`config.mk`:
```
export PLATFORM = asap7
export DESIGN_NAME = fold_tap_reader
export DESIGN_NICKNAME = d
export VERILOG_FILES = /design/src/rtl/fold_tap_reader_pkg.sv /design/src/rtl/fold_tap_align.sv /design/src/rtl/fold_tap_reader.sv
export SDC_FILE = /design/constraint.sdc
export NUM_CORES = 1
export LEC_CHECK = 0
export BUFFER_PORTS_ARGS = -buffer_cell BUFx3_ASAP7_75t_R
export CORE_AREA = 1 1 6.2 6.4
export CORNER = TC
export DETAILED_ROUTE_END_ITERATION = 10
export DIE_AREA = 0 0 7.2 7.4
export PLACE_DENSITY = 0.78
export SLEW_MARGIN = 40
export SYNTH_ARGS = -nofsm -noshare
export SYNTH_HDL_FRONTEND = slang
export SYNTH_HIERARCHICAL = 1
export SYNTH_MINIMUM_KEEP_SIZE = 0
export SYNTH_SLANG_ARGS = --single-unit
export TNS_END_PERCENT = 5
```
`constraint.sdc`:
```
# times in ps, capacitances in fF
create_clock -name clk -period 278 [get_ports clk]
set_input_delay 41.7 -clock clk [delete_from_list [all_inputs] [get_ports clk]]
set_output_delay 41.7 -clock clk [all_outputs]
set_load 5 [all_outputs]
```
`src/rtl/fold_tap_reader_pkg.sv`:
```
// rtl/fold_tap_reader_pkg.sv - shared FSM encodings and tap flag record for the tap reader
package fold_tap_reader_pkg;

  typedef enum logic {
    ST_IDLE = 1'b0,
    ST_RUN  = 1'b1
  } fold_defs_e;

  typedef struct packed {
    logic valid;
    logic first;
    logic last;
  } tap_flags_t;

endpackage

```
`src/rtl/fold_tap_align.sv`:
```
// rtl/fold_tap_align.sv - clkEn-gated delay that lines tap flags up with RAM read data
module fold_tap_align
  import fold_tap_reader_pkg::*;
#(
  parameter int RD_LATENCY = 1
) (
  input  logic       clk,
  input  logic       nGrst,
  input  logic       rst,
  input  logic       clkEn,
  input  tap_flags_t din,
  output tap_flags_t dout
);

  tap_flags_t stage [RD_LATENCY];

  always_ff @(posedge clk or negedge nGrst) begin
    if (!nGrst) begin
      for (int i = 0; i < RD_LATENCY; i++) stage[i] <= '0;
    end else if (rst) begin
      for (int i = 0; i < RD_LATENCY; i++) stage[i] <= '0;
    end else if (clkEn) begin
      stage[0] <= din;
      for (int i = 1; i < RD_LATENCY; i++) stage[i] <= stage[i-1];
    end
  end

  assign dout = stage[RD_LATENCY-1];

endmodule

```
`src/rtl/fold_tap_reader.sv`:
```
// rtl/fold_tap_reader.sv - walks the circular sample buffer newest to oldest for one FIR output
module fold_tap_reader
  import fold_tap_reader_pkg::*;
#(
  parameter int TAPS         = 16,
  parameter int LOGTAPS      = 4,
  parameter int RAM_LOGDEPTH = 5,
  parameter int RD_LATENCY   = 1
) (
  input  logic                    clk,
  input  logic                    nGrst,
  input  logic                    rst,
  input  logic                    clkEn,
  input  logic                    start,
  input  logic [RAM_LOGDEPTH-1:0] newest_addr,
  output logic [RAM_LOGDEPTH-1:0] raddr,
  output logic                    rdb,
  output logic [LOGTAPS-1:0]      coef_addr,
  output logic                    busy,
  output logic                    dout_valid,
  output logic                    dout_first,
  output logic                    dout_last,
  output logic                    overrun
);

  localparam logic [LOGTAPS-1:0] LAST_COEF = LOGTAPS'(TAPS - 1);

  if (TAPS > 2**RAM_LOGDEPTH || 2**LOGTAPS < TAPS) begin : g_param_err
    $error("fold_tap_reader: TAPS must fit both the buffer depth and coef_addr");
  end

  fold_defs_e              state_q, state_d;
  logic [RAM_LOGDEPTH-1:0] raddr_d;
  logic [LOGTAPS-1:0]      coef_d;
  logic                    rdb_d, overrun_d;
  logic                    last_tap;
  tap_flags_t              flags_a, flags_d;

  assign last_tap = (coef_addr == LAST_COEF);

  always_comb begin
    state_d   = state_q;
    raddr_d   = raddr;
    coef_d    = coef_addr;
    rdb_d     = rdb;
    overrun_d = 1'b0;
    case (state_q)
      ST_IDLE: begin
        if (start) begin
          raddr_d = newest_addr;
          coef_d  = '0;
          rdb_d   = 1'b1;
          state_d = ST_RUN;
        end
      end
      ST_RUN: begin
        if (!last_tap) begin
          // Natural wrap of the address width gives the circular-buffer walk.
          raddr_d   = raddr - RAM_LOGDEPTH'(1);
          coef_d    = coef_addr + LOGTAPS'(1);
          overrun_d = start;
        end else if (start) begin
          raddr_d = newest_addr;
          coef_d  = '0;
        end else begin
          raddr_d = '0;
          coef_d  = '0;
          rdb_d   = 1'b0;
          state_d = ST_IDLE;
        end
      end
      default: state_d = ST_IDLE;
    endcase
  end

  always_ff @(posedge clk or negedge nGrst) begin
    if (!nGrst) begin
      state_q   <= ST_IDLE;
      raddr     <= '0;
      coef_addr <= '0;
      rdb       <= 1'b0;
      overrun   <= 1'b0;
    end else if (rst) begin
      state_q   <= ST_IDLE;
      raddr     <= '0;
      coef_addr <= '0;
      rdb       <= 1'b0;
      overrun   <= 1'b0;
    end else if (clkEn) begin
      state_q   <= state_d;
      raddr     <= raddr_d;
      coef_addr <= coef_d;
      rdb       <= rdb_d;
      overrun   <= overrun_d;
    end
  end

  assign busy    = rdb;
  assign flags_a = '{valid: rdb, first: rdb && (coef_addr == '0), last: rdb && last_tap};

  fold_tap_align #(.RD_LATENCY(RD_LATENCY)) u_align (
    .clk   (clk),
    .nGrst (nGrst),
    .rst   (rst),
    .clkEn (clkEn),
    .din   (flags_a),
    .dout  (flags_d)
  );

  assign dout_valid = flags_d.valid;
  assign dout_first = flags_d.first;
  assign dout_last  = flags_d.last;

endmodule

```
==> results of run 1 <==
-- layout make-up --
| type | instances | share of cell area |
|---|---|---|
| sequential | 15 | 0.321 |
| timing repair buffer | 28 | 0.137 |
| inverter | 18 | 0.0453 |
| tap | 38 | 0.0626 |
| clock buffer | 4 | 0.0165 |
| multi-input combinational | 63 | 0.380 |
| tie | 15 | 0.0370 |
-- cell usage in the layout (no fill, tap or decap), drive strengths merged --
master | synthesis | layout
XNOR2 | 1 | 1
AND2 | 6 | 6
OR4 | 1 | 1
OAI22 | 2 | 2
BUF | 5 | 32
AOI22 | 1 | 1
AO32 | 6 | 6
NAND2 | 7 | 7
AO22 | 3 | 3
AND5 | 1 | 1
INV | 18 | 18
OR3 | 3 | 3
AOI211 | 1 | 1
DFFASRHQN | 15 | 15
AO221 | 2 | 2
OA21 | 2 | 2
AO21 | 7 | 7
AND4 | 2 | 2
OR2 | 3 | 3
OAI21 | 3 | 3
NOR2 | 2 | 2
AND3 | 6 | 6
AOI21 | 4 | 4
TIEHI | 2 | 15
-- sequential cells by signal (all words and copies together), names as in the netlist --
signal and count:
busy 1, coef_addr 4, overrun 1, raddr 5, state_q 1, u_align/dout 3
-- per-stage QoR --
stage,std cells,util,instance area [um2]
2_1_floorplan,116,-,14.3
3_3_place_gp,176,0.659,17.4
3_5_place_dp,176,0.659,17.4
4_1_cts,181,0.673,17.7
5_1_grt,181,0.673,17.7
6_report,181,0.673,17.7
-- path summary, 6_finish.rpt --
check                                          from                           to  slack, ps  depth (start not counted)
setup / recovery           coef_addr[2]$_DFFE_PN0P_         raddr[3]$_DFFE_PN0P_         21                          4
max in group asynchronous                     nGrst     coef_addr[0]$_DFFE_PN0P_        253                          2
setup reg to reg           coef_addr[2]$_DFFE_PN0P_         raddr[3]$_DFFE_PN0P_         21                          4
hold reg to reg                 overrun$_DFFE_PN0P_          overrun$_DFFE_PN0P_         68                          2
hold / removal                                nGrst         raddr[4]$_DFFE_PN0P_          7                          2
min in group clk                                rst  u_align/dout[0]$_DFFE_PN0P_         16                          2
-- logic make-up after synthesis --
logic type,count (synthesis),synth area share
buffers and inverters,23,0.0911
AND/OR/NAND/NOR,31,0.212
flip-flops,15,0.413
XOR/XNOR,1,0.0117
AO/OA/AOI/OAI,31,0.266
other,2,0.00636
-- where the power goes --
part           switching (mW)  total, mW  leakage, nW  internal [mW]
combinational          0.0268     0.0461         10.6         0.0193
clock                  0.0204     0.0351        0.273         0.0147
sequential            0.00328     0.0481         2.25         0.0448
-- routing by layer --
layer | part of all wire | GRT usage | vias up
M7 | 0 | 0 | -
M6 | 0 | 0 | 0
M5 | 0.052 | 0.0335 | 0
M4 | 0.11 | 0.0239 | 18
M3 | 0.46 | 0.138 | 81
M2 | 0.37 | 0.166 | 609
M1 | - | - | 420
-- repair_timing --
action / in CTS / in global routing
endpoints found under the hold margin: 15 / 0
hold buffers: 1 / 0
resized for setup: 0 / 0
==> results.py, run 1 <==
metrics = {
    "status": {
        "status": "complete, no violations",
    },
    "final_layout": {
        "drive_gt1_frac": 0.343,
        "register_area_um2": 5.69,
        "syn_to_final_growth_pct": 28.7,
        "multi_input_area_um2": 6.74,
        "n_antenna_cell": 0,
        "fillers": 141,
        "fin_nets": 154,
    },
    "worst_setup_path": {
        "start_kind": "flop",
        "cpMostUsedCell": "AO32x1",
        "crit_chain": "OR4x1 -> OAI21x1 -> AO32x1 -> AO32x1",
        "critPathSlowestCell": "OR4x1",
        "end_kind": "flop",
        "worst-endpoint-arrival_ps": 284,
        "cp_max_fo": 11,
        "criticalPathCategory": "reg2reg",
        "slowest_delay_ps": 81,
        "cp_data_required_time_ps": 305,
        "cp_num_buf_inv": 0,
        "crit_family": "compound AO/OA/AOI/OAI gates",
    },
    "grt": {
        "grt_overflow": 0,
        "grt_pass1_wl_um": 488,
        "grt_pass1_vias": 1099,
        "grt_max_degree": 16,
        "grt_usage": 0.0731,
    },
    "logic_synthesis": {
        "synth_area_leader_cell": "DFFASRHQNx1",
        "synth_cell_types": 31,
        "ys_warn_count": 33,
        "synth_area_leaders": "DFFASRHQNx1 41%, INVx1 5.4%, AO32x1 5.1%",
        "async_flop_share": 1.00,
        "synth-seq-cells": 15,
        "synthesis.area_um2": 13.8,
        "synth.avg_cell_area_um2": 0.134,
        "synth-main-ff-cell": "DFFASRHQNx1",
        "yosysMostFrequentCell": "INVx1",
        "syn_inst": 103,
        "synth_commonest_cells": "17 x INVx1, 15 x DFFASRHQNx1, 7 x AO21x1",
        "yosysSeqAreaShare": 0.413,
        "synth_top_area_share": 0.413,
    },
    "placed_design": {
        "hpwl_um": 217,
        "port_buffers": 24,
        "gp_congestion": 0.504,
        "dp_slack_ps": 24.3,
    },
    "timing": {
        "hold_viol": 0,
        "hold_ws_ps": 7.29,
        "fin_crit_ps": 257,
        "final.setup_skew_ps": 2.97,
        "setup_ws_ps": 20.7,
        "period_share": 0.926,
        "max_freq_mhz": 3890,
        "rsz0062_at_grt": "no",
        "tns_ps": 0,
        "setup_viol": 0,
        "drv_slew": 0,
        "worst_slew_pin_slew_ps": 101,
        "maxSlewHeadroom": 0.683,
    },
    "min_path": {
        "holdCritPathClass": "in2async",
    },
    "floorplanning": {
        "die_h_um": 7.40,
        "io-pin-count": 25,
        "dieWidth_um": 7.20,
        "row_count": 19,
        "die-area_um2": 53.3,
        "initial_core_util": 0.523,
        "coreArea_um2": 26.3,
    },
    "clock_tree": {
        "path_clk_slew_ps": 27,
        "cts_buffers": 3,
        "cts_root_buf": "BUFx2",
        "clockBufferDepth": 2,
        "cts_tree": "done",
        "clock_sinks": 15,
        "post-cts-setup-buffers": 0,
        "clock_latency_ps": 43,
        "cts_max_level": 1,
    },
    "detailed_routing": {
        "m2_length_um": 106,
        "wire_per_inst_um": 1.59,
        "m4_length_um": 32,
        "vias": 1128,
        "remaining_drc_errors": 0,
        "wl_um": 287,
        "drt_iter0_drc": 53,
        "dr_wl_m3_um": 132,
        "drt_first_pass_iters": 2,
        "ant_nets": 0,
        "vias_per_cell": 6.23,
    },
    "pwr": {
        "ir_drop_uv": 3960,
        "total_leakage_power_nw": 13.1,
        "p_total_mw": 0.129,
        "powerDensity_mw_per_mm2": 7300,
    },
    "flow_run": {
        "drv_cap": 0,
    },
}
(Power assumes the default switching activity.)
==> inputs of run 2 (changes only) <==
--- a/config.mk
+++ b/config.mk
@@ -6,15 +6,14 @@
 export NUM_CORES = 1
 export LEC_CHECK = 0
 export BUFFER_PORTS_ARGS = -buffer_cell BUFx3_ASAP7_75t_R
-export CORE_AREA = 1 1 6.2 6.4
+export CORE_AREA = 1 1 6.3 6.5
 export CORNER = TC
+export CTS_BUF_LIST = BUFx8_ASAP7_75t_R BUFx16f_ASAP7_75t_R
 export DETAILED_ROUTE_END_ITERATION = 10
-export DIE_AREA = 0 0 7.2 7.4
+export DIE_AREA = 0 0 7.3 7.5
 export PLACE_DENSITY = 0.78
 export SLEW_MARGIN = 40
 export SYNTH_ARGS = -nofsm -noshare
 export SYNTH_HDL_FRONTEND = slang
-export SYNTH_HIERARCHICAL = 1
-export SYNTH_MINIMUM_KEEP_SIZE = 0
 export SYNTH_SLANG_ARGS = --single-unit
 export TNS_END_PERCENT = 5
==> run 2 against run 1 <==
  * Synthesized cell count rose by 2.9%
  * Sequential share of layout area fell by 1.0 points
  * Critical path depth did not move
  * Non-clock buffer count fell by 1
  * Hold slack improved by 6.1 ps
  * Synthesized area rose by 3.8%
  * Setup slack improved by 15 ps
  * Die area rose by 2.8%
  * Global-route usage fell by 0.51 points
  * Via count fell by 2.7%
  * Routed wire length fell by 0.35%
  * Design area rose by 3.4%
  * Largest cell class unchanged
  * Largest power group is now clock
  * Highest routed layer unchanged
==> results.py, run 2 <==
metrics = {
    "status": {
        "status": "complete, no violations",
    },
    "worst_setup_path": {
        "end_kind": "flop",
        "cp_data_required_time_ps": 303,
        "start_kind": "flop",
        "cp_max_fo": 8,
        "worst-endpoint-arrival_ps": 268,
        "criticalPathCategory": "reg2reg",
    },
    "detailed_routing": {
        "ant_nets": 0,
        "drt_iter0_drc": 22,
        "vias": 1098,
        "dr_wl_m3_um": 143,
        "wl_um": 286,
        "m4_length_um": 26,
        "wire_per_inst_um": 1.55,
        "vias_per_cell": 5.97,
        "remaining_drc_errors": 0,
        "drt_first_pass_iters": 2,
        "m2_length_um": 101,
    },
    "logic_synthesis": {
        "syn_inst": 106,
        "synth-main-ff-cell": "DFFASRHQNx1",
        "synth_area_leader_cell": "DFFASRHQNx1",
        "yosysSeqAreaShare": 0.398,
        "async_flop_share": 1.00,
        "synth_cell_types": 33,
        "synth_top_area_share": 0.398,
        "yosysMostFrequentCell": "INVx1",
        "synth_commonest_cells": "20 x INVx1, 15 x DFFASRHQNx1, 7 x NOR2x1, 6 x OA21x2",
        "synthesis.area_um2": 14.3,
        "synth-seq-cells": 15,
        "synth.avg_cell_area_um2": 0.135,
        "synth_area_leaders": "DFFASRHQNx1 40%, INVx1 6.1%, NOR2x1 4.3%",
        "ys_warn_count": 1,
    },
    "flow_run": {
        "drv_cap": 0,
    },
    "floorplanning": {
        "io-pin-count": 25,
        "die_h_um": 7.50,
        "initial_core_util": 0.505,
        "dieWidth_um": 7.30,
        "coreArea_um2": 28.3,
        "row_count": 20,
        "die-area_um2": 54.8,
    },
    "grt": {
        "grt_max_degree": 20,
        "grt_pass1_vias": 1073,
        "grt_pass1_wl_um": 475,
        "grt_usage": 0.0680,
        "grt_overflow": 0,
    },
    "clock_tree": {
        "cts_buffers": 3,
        "cts_root_buf": "BUFx8",
        "cts_tree": "done",
        "clock_latency_ps": 43,
        "cts_max_level": 1,
        "clock_sinks": 15,
        "post-cts-setup-buffers": 0,
        "path_clk_slew_ps": 13,
        "clockBufferDepth": 2,
    },
    "timing": {
        "final.setup_skew_ps": 1.17,
        "period_share": 0.873,
        "drv_slew": 0,
        "fin_crit_ps": 243,
        "rsz0062_at_grt": "no",
        "tns_ps": 0,
        "setup_viol": 0,
        "max_freq_mhz": 4120,
        "maxSlewHeadroom": 0.765,
        "hold_viol": 0,
        "worst_slew_pin_slew_ps": 75.2,
    },
    "final_layout": {
        "fin_nets": 155,
        "largest_register_ffs": 5,
        "final_cell_mix": "26 x BUFx3, 21 x INVx1, 15 x DFFASRHQNx1, 15 x TIEHIx1, 7 x NOR2x1",
        "n_antenna_cell": 0,
        "top_register": "raddr",
        "multi_input_area_um2": 6.95,
        "syn_to_final_growth_pct": 28.2,
        "register_area_um2": 5.69,
        "drive_gt1_frac": 0.361,
        "instances_no_fill": 184,
        "fillers": 169,
        "mostFrequentLayoutCell": "BUFx3",
    },
    "pwr": {
        "ir_drop_uv": 5730,
        "p_int_mw": 0.108,
        "power_frac_seq": 0.319,
        "power_switching_mw": 0.0555,
        "powerDensity_mw_per_mm2": 8930,
        "p_comb_frac": 0.323,
        "pwr-share-clk": 0.359,
        "switching_share": 0.339,
        "p_total_mw": 0.164,
        "total_leakage_power_nw": 13.4,
    },
    "placed_design": {
        "hpwl_um": 218,
        "port_buffers": 24,
        "dp_cells": 179,
        "gp_congestion": 0.486,
    },
    "min_path": {
        "holdCritPathClass": "in2async",
    },
}
==> run 2: worst max-delay path: stages (launching register included) <==
cell and delay, ps:
DFFASRHQNx1 71, OR4x1 71, OA21x2 37, OA222x2 32
AOI21x1 12
==> run 2: worst paths after layout <==
path,start,to,slack [ps],depth (start not counted)
max in group asynchronous,nGrst,coef_addr[3]$_DFFE_PN0P_,252,2
setup / recovery,coef_addr[2]$_DFFE_PN0P_,raddr[2]$_DFFE_PN0P_,35,4
min in group clk,newest_addr[0],raddr[0]$_DFFE_PN0P_,25,2
setup reg to reg,coef_addr[2]$_DFFE_PN0P_,raddr[2]$_DFFE_PN0P_,35,4
hold / removal,nGrst,raddr[4]$_DFFE_PN0P_,13,2
hold reg to reg,raddr[3]$_DFFE_PN0P_,raddr[3]$_DFFE_PN0P_,61,1
==> run 2: power groups by stage <==
stage / logic [mW] / clock network [mW] / registers (mW)
CTS: 0.0529 / 0.0594 / 0.0522
detailed placement: 0.0524 / 0 / 0.0530
global route: 0.0549 / 0.0624 / 0.0525
global placement: 0.0520 / 0 / 0.0529
floorplan: 0.0401 / 0 / 0.0525
finish: 0.0528 / 0.0587 / 0.0521
==> run 2: what timing repair did <==
item | 4_1_cts | 5_1_grt
hold endpoints to repair | 15 | 0
resized for setup | 0 | 0
hold buffers | 1 | 0
==> run 2: cell families after synthesis <==
family,count (synthesis),share of synthesized area
DFF,15,0.398
and+or+nand+nor,27,0.177
xor gates and xnor gates,3,0.0337
other,1,0.00306
buffers and inverters,28,0.112
AOI/OAI and AO/OA,32,0.277
==> run 2: final cells by class <==
type / count / share of cell area
flip-flops and latches: 15 / 0.311
clock inverters: 1 / 0.00239
inverters: 21 / 0.0510
clock buffers: 3 / 0.0287
repair buffers: 27 / 0.128
well taps: 40 / 0.0637
tie cells: 15 / 0.0358
multi-input cells: 62 / 0.380
==> run 2: stage by stage <==
step                       util  setup slack (ps)  cell area (um2)  hold slack (ps)
after CTS                 0.647              35.3             18.3             13.5
final                     0.647              35.4             18.3             13.4
after global placement    0.625              33.5             17.7             44.3
after detailed placement  0.625              30.5             17.7             44.5
after floorplan               -              41.3             14.9             20.5
after global routing      0.647              30.0             18.3             13.6
==> run 2: per-layer routing <==
layer	share of wire	vias to the layer above	global-route usage
M5	0.052	0	0.0335
M2	0.35	604	0.140
M1	-	420	-
M7	0	-	0
M3	0.50	58	0.131
M6	0	0	0
M4	0.091	16	0.0317
==> inputs of run 3 (changes only) <==
--- a/config.mk
+++ b/config.mk
@@ -6,14 +6,15 @@
 export NUM_CORES = 1
 export LEC_CHECK = 0
 export BUFFER_PORTS_ARGS = -buffer_cell BUFx3_ASAP7_75t_R
-export CORE_AREA = 1 1 6.3 6.5
+export CORE_AREA = 1 1 6.2 6.4
 export CORNER = TC
 export CTS_BUF_LIST = BUFx8_ASAP7_75t_R BUFx16f_ASAP7_75t_R
 export DETAILED_ROUTE_END_ITERATION = 10
-export DIE_AREA = 0 0 7.3 7.5
+export DIE_AREA = 0 0 7.2 7.4
 export PLACE_DENSITY = 0.78
 export SLEW_MARGIN = 40
 export SYNTH_ARGS = -nofsm -noshare
 export SYNTH_HDL_FRONTEND = slang
+export SYNTH_HIERARCHICAL = 1
+export SYNTH_MINIMUM_KEEP_SIZE = 0
 export SYNTH_SLANG_ARGS = --single-unit
-export TNS_END_PERCENT = 5
==> run 3 against run 2 <==
  * Clock skew about the same
  * Flip-flop and latch count unchanged
  * Sequential power down 6.7%
  * Critical endpoint is now raddr[3]$_DFFE_PN0P_
  * Largest cell class unchanged
  * Largest power group unchanged
==> results.py, run 3 (synthesis gave the netlist of run 1 again) <==
metrics = {
    "timing": {
        "rsz0062_at_grt": "no",
        "final.setup_skew_ps": 1.19,
        "tns_ps": 0,
        "maxSlewHeadroom": 0.681,
        "drv_slew": 0,
        "fin_crit_ps": 254,
        "period_share": 0.914,
        "setup_viol": 0,
        "hold_viol": 0,
        "max_freq_mhz": 3940,
        "setup_ws_ps": 24.0,
        "worst_slew_pin_slew_ps": 102,
    },
    "final_layout": {
        "top_register": "raddr",
        "syn_to_final_growth_pct": 30.7,
        "drive_gt1_frac": 0.336,
        "mostFrequentLayoutCell": "BUFx3",
        "stdcell_area_um2": 18.0,
        "instances_no_fill": 181,
        "n_antenna_cell": 0,
        "final_cell_mix": "27 x BUFx3, 18 x INVx1, 15 x DFFASRHQNx1, 15 x TIEHIx1, 7 x AO21x1",
        "largest_register_ffs": 5,
        "fin_nets": 154,
    },
    "detailed_routing": {
        "vias_per_cell": 6.24,
        "remaining_drc_errors": 0,
        "ant_nets": 0,
        "wl_um": 291,
        "wire_per_inst_um": 1.61,
        "drt_first_pass_iters": 2,
        "vias": 1130,
        "drt_iter0_drc": 34,
    },
    "worst_setup_path": {
        "crit_chain": "OR4x1 -> OAI21x1 -> AO32x1 -> AO32x1",
        "reg2reg_slack_ps": 24,
        "cpMostUsedCell": "AO32x1",
        "worst-endpoint-arrival_ps": 280,
        "cp-startpoint": "coef_addr[2]$_DFFE_PN0P_",
        "critPathSlowestCell": "OR4x1",
        "cp_max_fo": 11,
        "reg2reg_from": "coef_addr[2]$_DFFE_PN0P_",
        "end_kind": "flop",
        "criticalPathCategory": "reg2reg",
        "cp_data_required_time_ps": 304,
        "start_kind": "flop",
        "slowest_delay_ps": 80,
        "cp_num_buf_inv": 0,
        "crit_family": "compound AO/OA/AOI/OAI gates",
    },
    "grt": {
        "grt_pass1_wl_um": 490,
        "grt_usage": 0.0744,
        "grt_pass1_vias": 1104,
        "grt_overflow": 0,
        "grt_max_degree": 16,
    },
    "status": {
        "status": "complete, no violations",
    },
    "floorplanning": {
        "io-pin-count": 25,
        "die_h_um": 7.40,
        "coreArea_um2": 26.3,
        "dieWidth_um": 7.20,
        "die-area_um2": 53.3,
        "row_count": 19,
        "initial_core_util": 0.523,
    },
    "clock_tree": {
        "clock_sinks": 15,
        "cts_tree": "done",
        "cts_root_buf": "BUFx8",
        "cts_max_level": 1,
        "clockBufferDepth": 2,
        "clock_latency_ps": 43,
        "cts_buffers": 3,
        "path_clk_slew_ps": 13,
        "post-cts-setup-buffers": 0,
    },
    "pwr": {
        "switching_share": 0.336,
        "p_int_mw": 0.102,
        "total_leakage_power_nw": 13.6,
        "power_switching_mw": 0.0516,
        "power_frac_seq": 0.316,
        "p_comb_frac": 0.301,
        "pwr-share-clk": 0.383,
        "powerDensity_mw_per_mm2": 8530,
        "ir_drop_uv": 4980,
    },
    "placed_design": {
        "hpwl_um": 217,
        "port_buffers": 24,
        "placed_cell_area_um2": 17.4,
        "dp_cells": 176,
        "dp_slack_ps": 24.3,
        "gp_congestion": 0.504,
    },
    "flow_run": {
        "drv_cap": 0,
    },
    "min_path": {
        "holdCritPathClass": "in2async",
    },
}
run 3: worst paths after layout:
| check | endpoint | depth (start not counted) |
|---|---|---|
| min reg2reg | overrun$_DFFE_PN0P_ | 2 |
| max reg2reg | raddr[3]$_DFFE_PN0P_ | 4 |
| max | raddr[3]$_DFFE_PN0P_ | 4 |
| min | raddr[4]$_DFFE_PN0P_ | 2 |
| min in group clk | u_align/dout[0]$_DFFE_PN0P_ | 2 |
| max in group asynchronous | u_align/dout[2]$_DFFE_PN0P_ | 2 |
run 3: metal layers:
layer / wire length [um] / vias up / GRT usage
M1: - / 420 / -
M2: 104 / 617 / 0.164
M3: 136 / 75 / 0.140
M4: 32 / 18 / 0.0263
M5: 17 / 0 / 0.0386
M6: 0 / 0 / 0
M7: 0 / - / 0
run 3: cell type report:
cell class	count	area, um2
Sequential cell	15	5.69
Tie cell	15	0.656
Tap cell	38	1.11
Fill cell	141	8.33
Clock inverter	1	0.0437
Inverter	18	0.802
Clock buffer	3	0.525
Timing Repair Buffer	28	2.43
Multi-Input combinational cell	63	6.74
run 3: what timing repair did:
item,4_1_cts,5_1_grt
resized for setup,0,0
hold buffers,1,0
endpoints found under the hold margin,15,0
run 3: metrics by stage:
| stage | power, mW | hold slack [ps] | util |
|---|---|---|---|
| floorplan | 0.0817 | 20.5 | - |
| global placement | 0.0947 | 44.5 | 0.659 |
| detailed placement | 0.0951 | 44.6 | 0.659 |
| CTS | 0.154 | 13.6 | 0.684 |
| global route | 0.159 | 14.2 | 0.684 |
| finish | 0.153 | 13.3 | 0.684 |
run 3: power by group through the flow:
stage / sequential, mW / combinational [mW] / clock (mW)
2_1_floorplan: 0.0491 / 0.0326 / 0
3_3_place_gp: 0.0493 / 0.0453 / 0
3_5_place_dp: 0.0494 / 0.0458 / 0
4_1_cts: 0.0486 / 0.0461 / 0.0592
5_1_grt: 0.0488 / 0.0481 / 0.0618
6_report: 0.0486 / 0.0462 / 0.0587
run 3: worst reg2reg max path, stage by stage (launching register included):
cell,delay [ps]
DFFASRHQNx1,71
OR4x1,81
OAI21x1,30
AO32x1,31
AO32x1,24
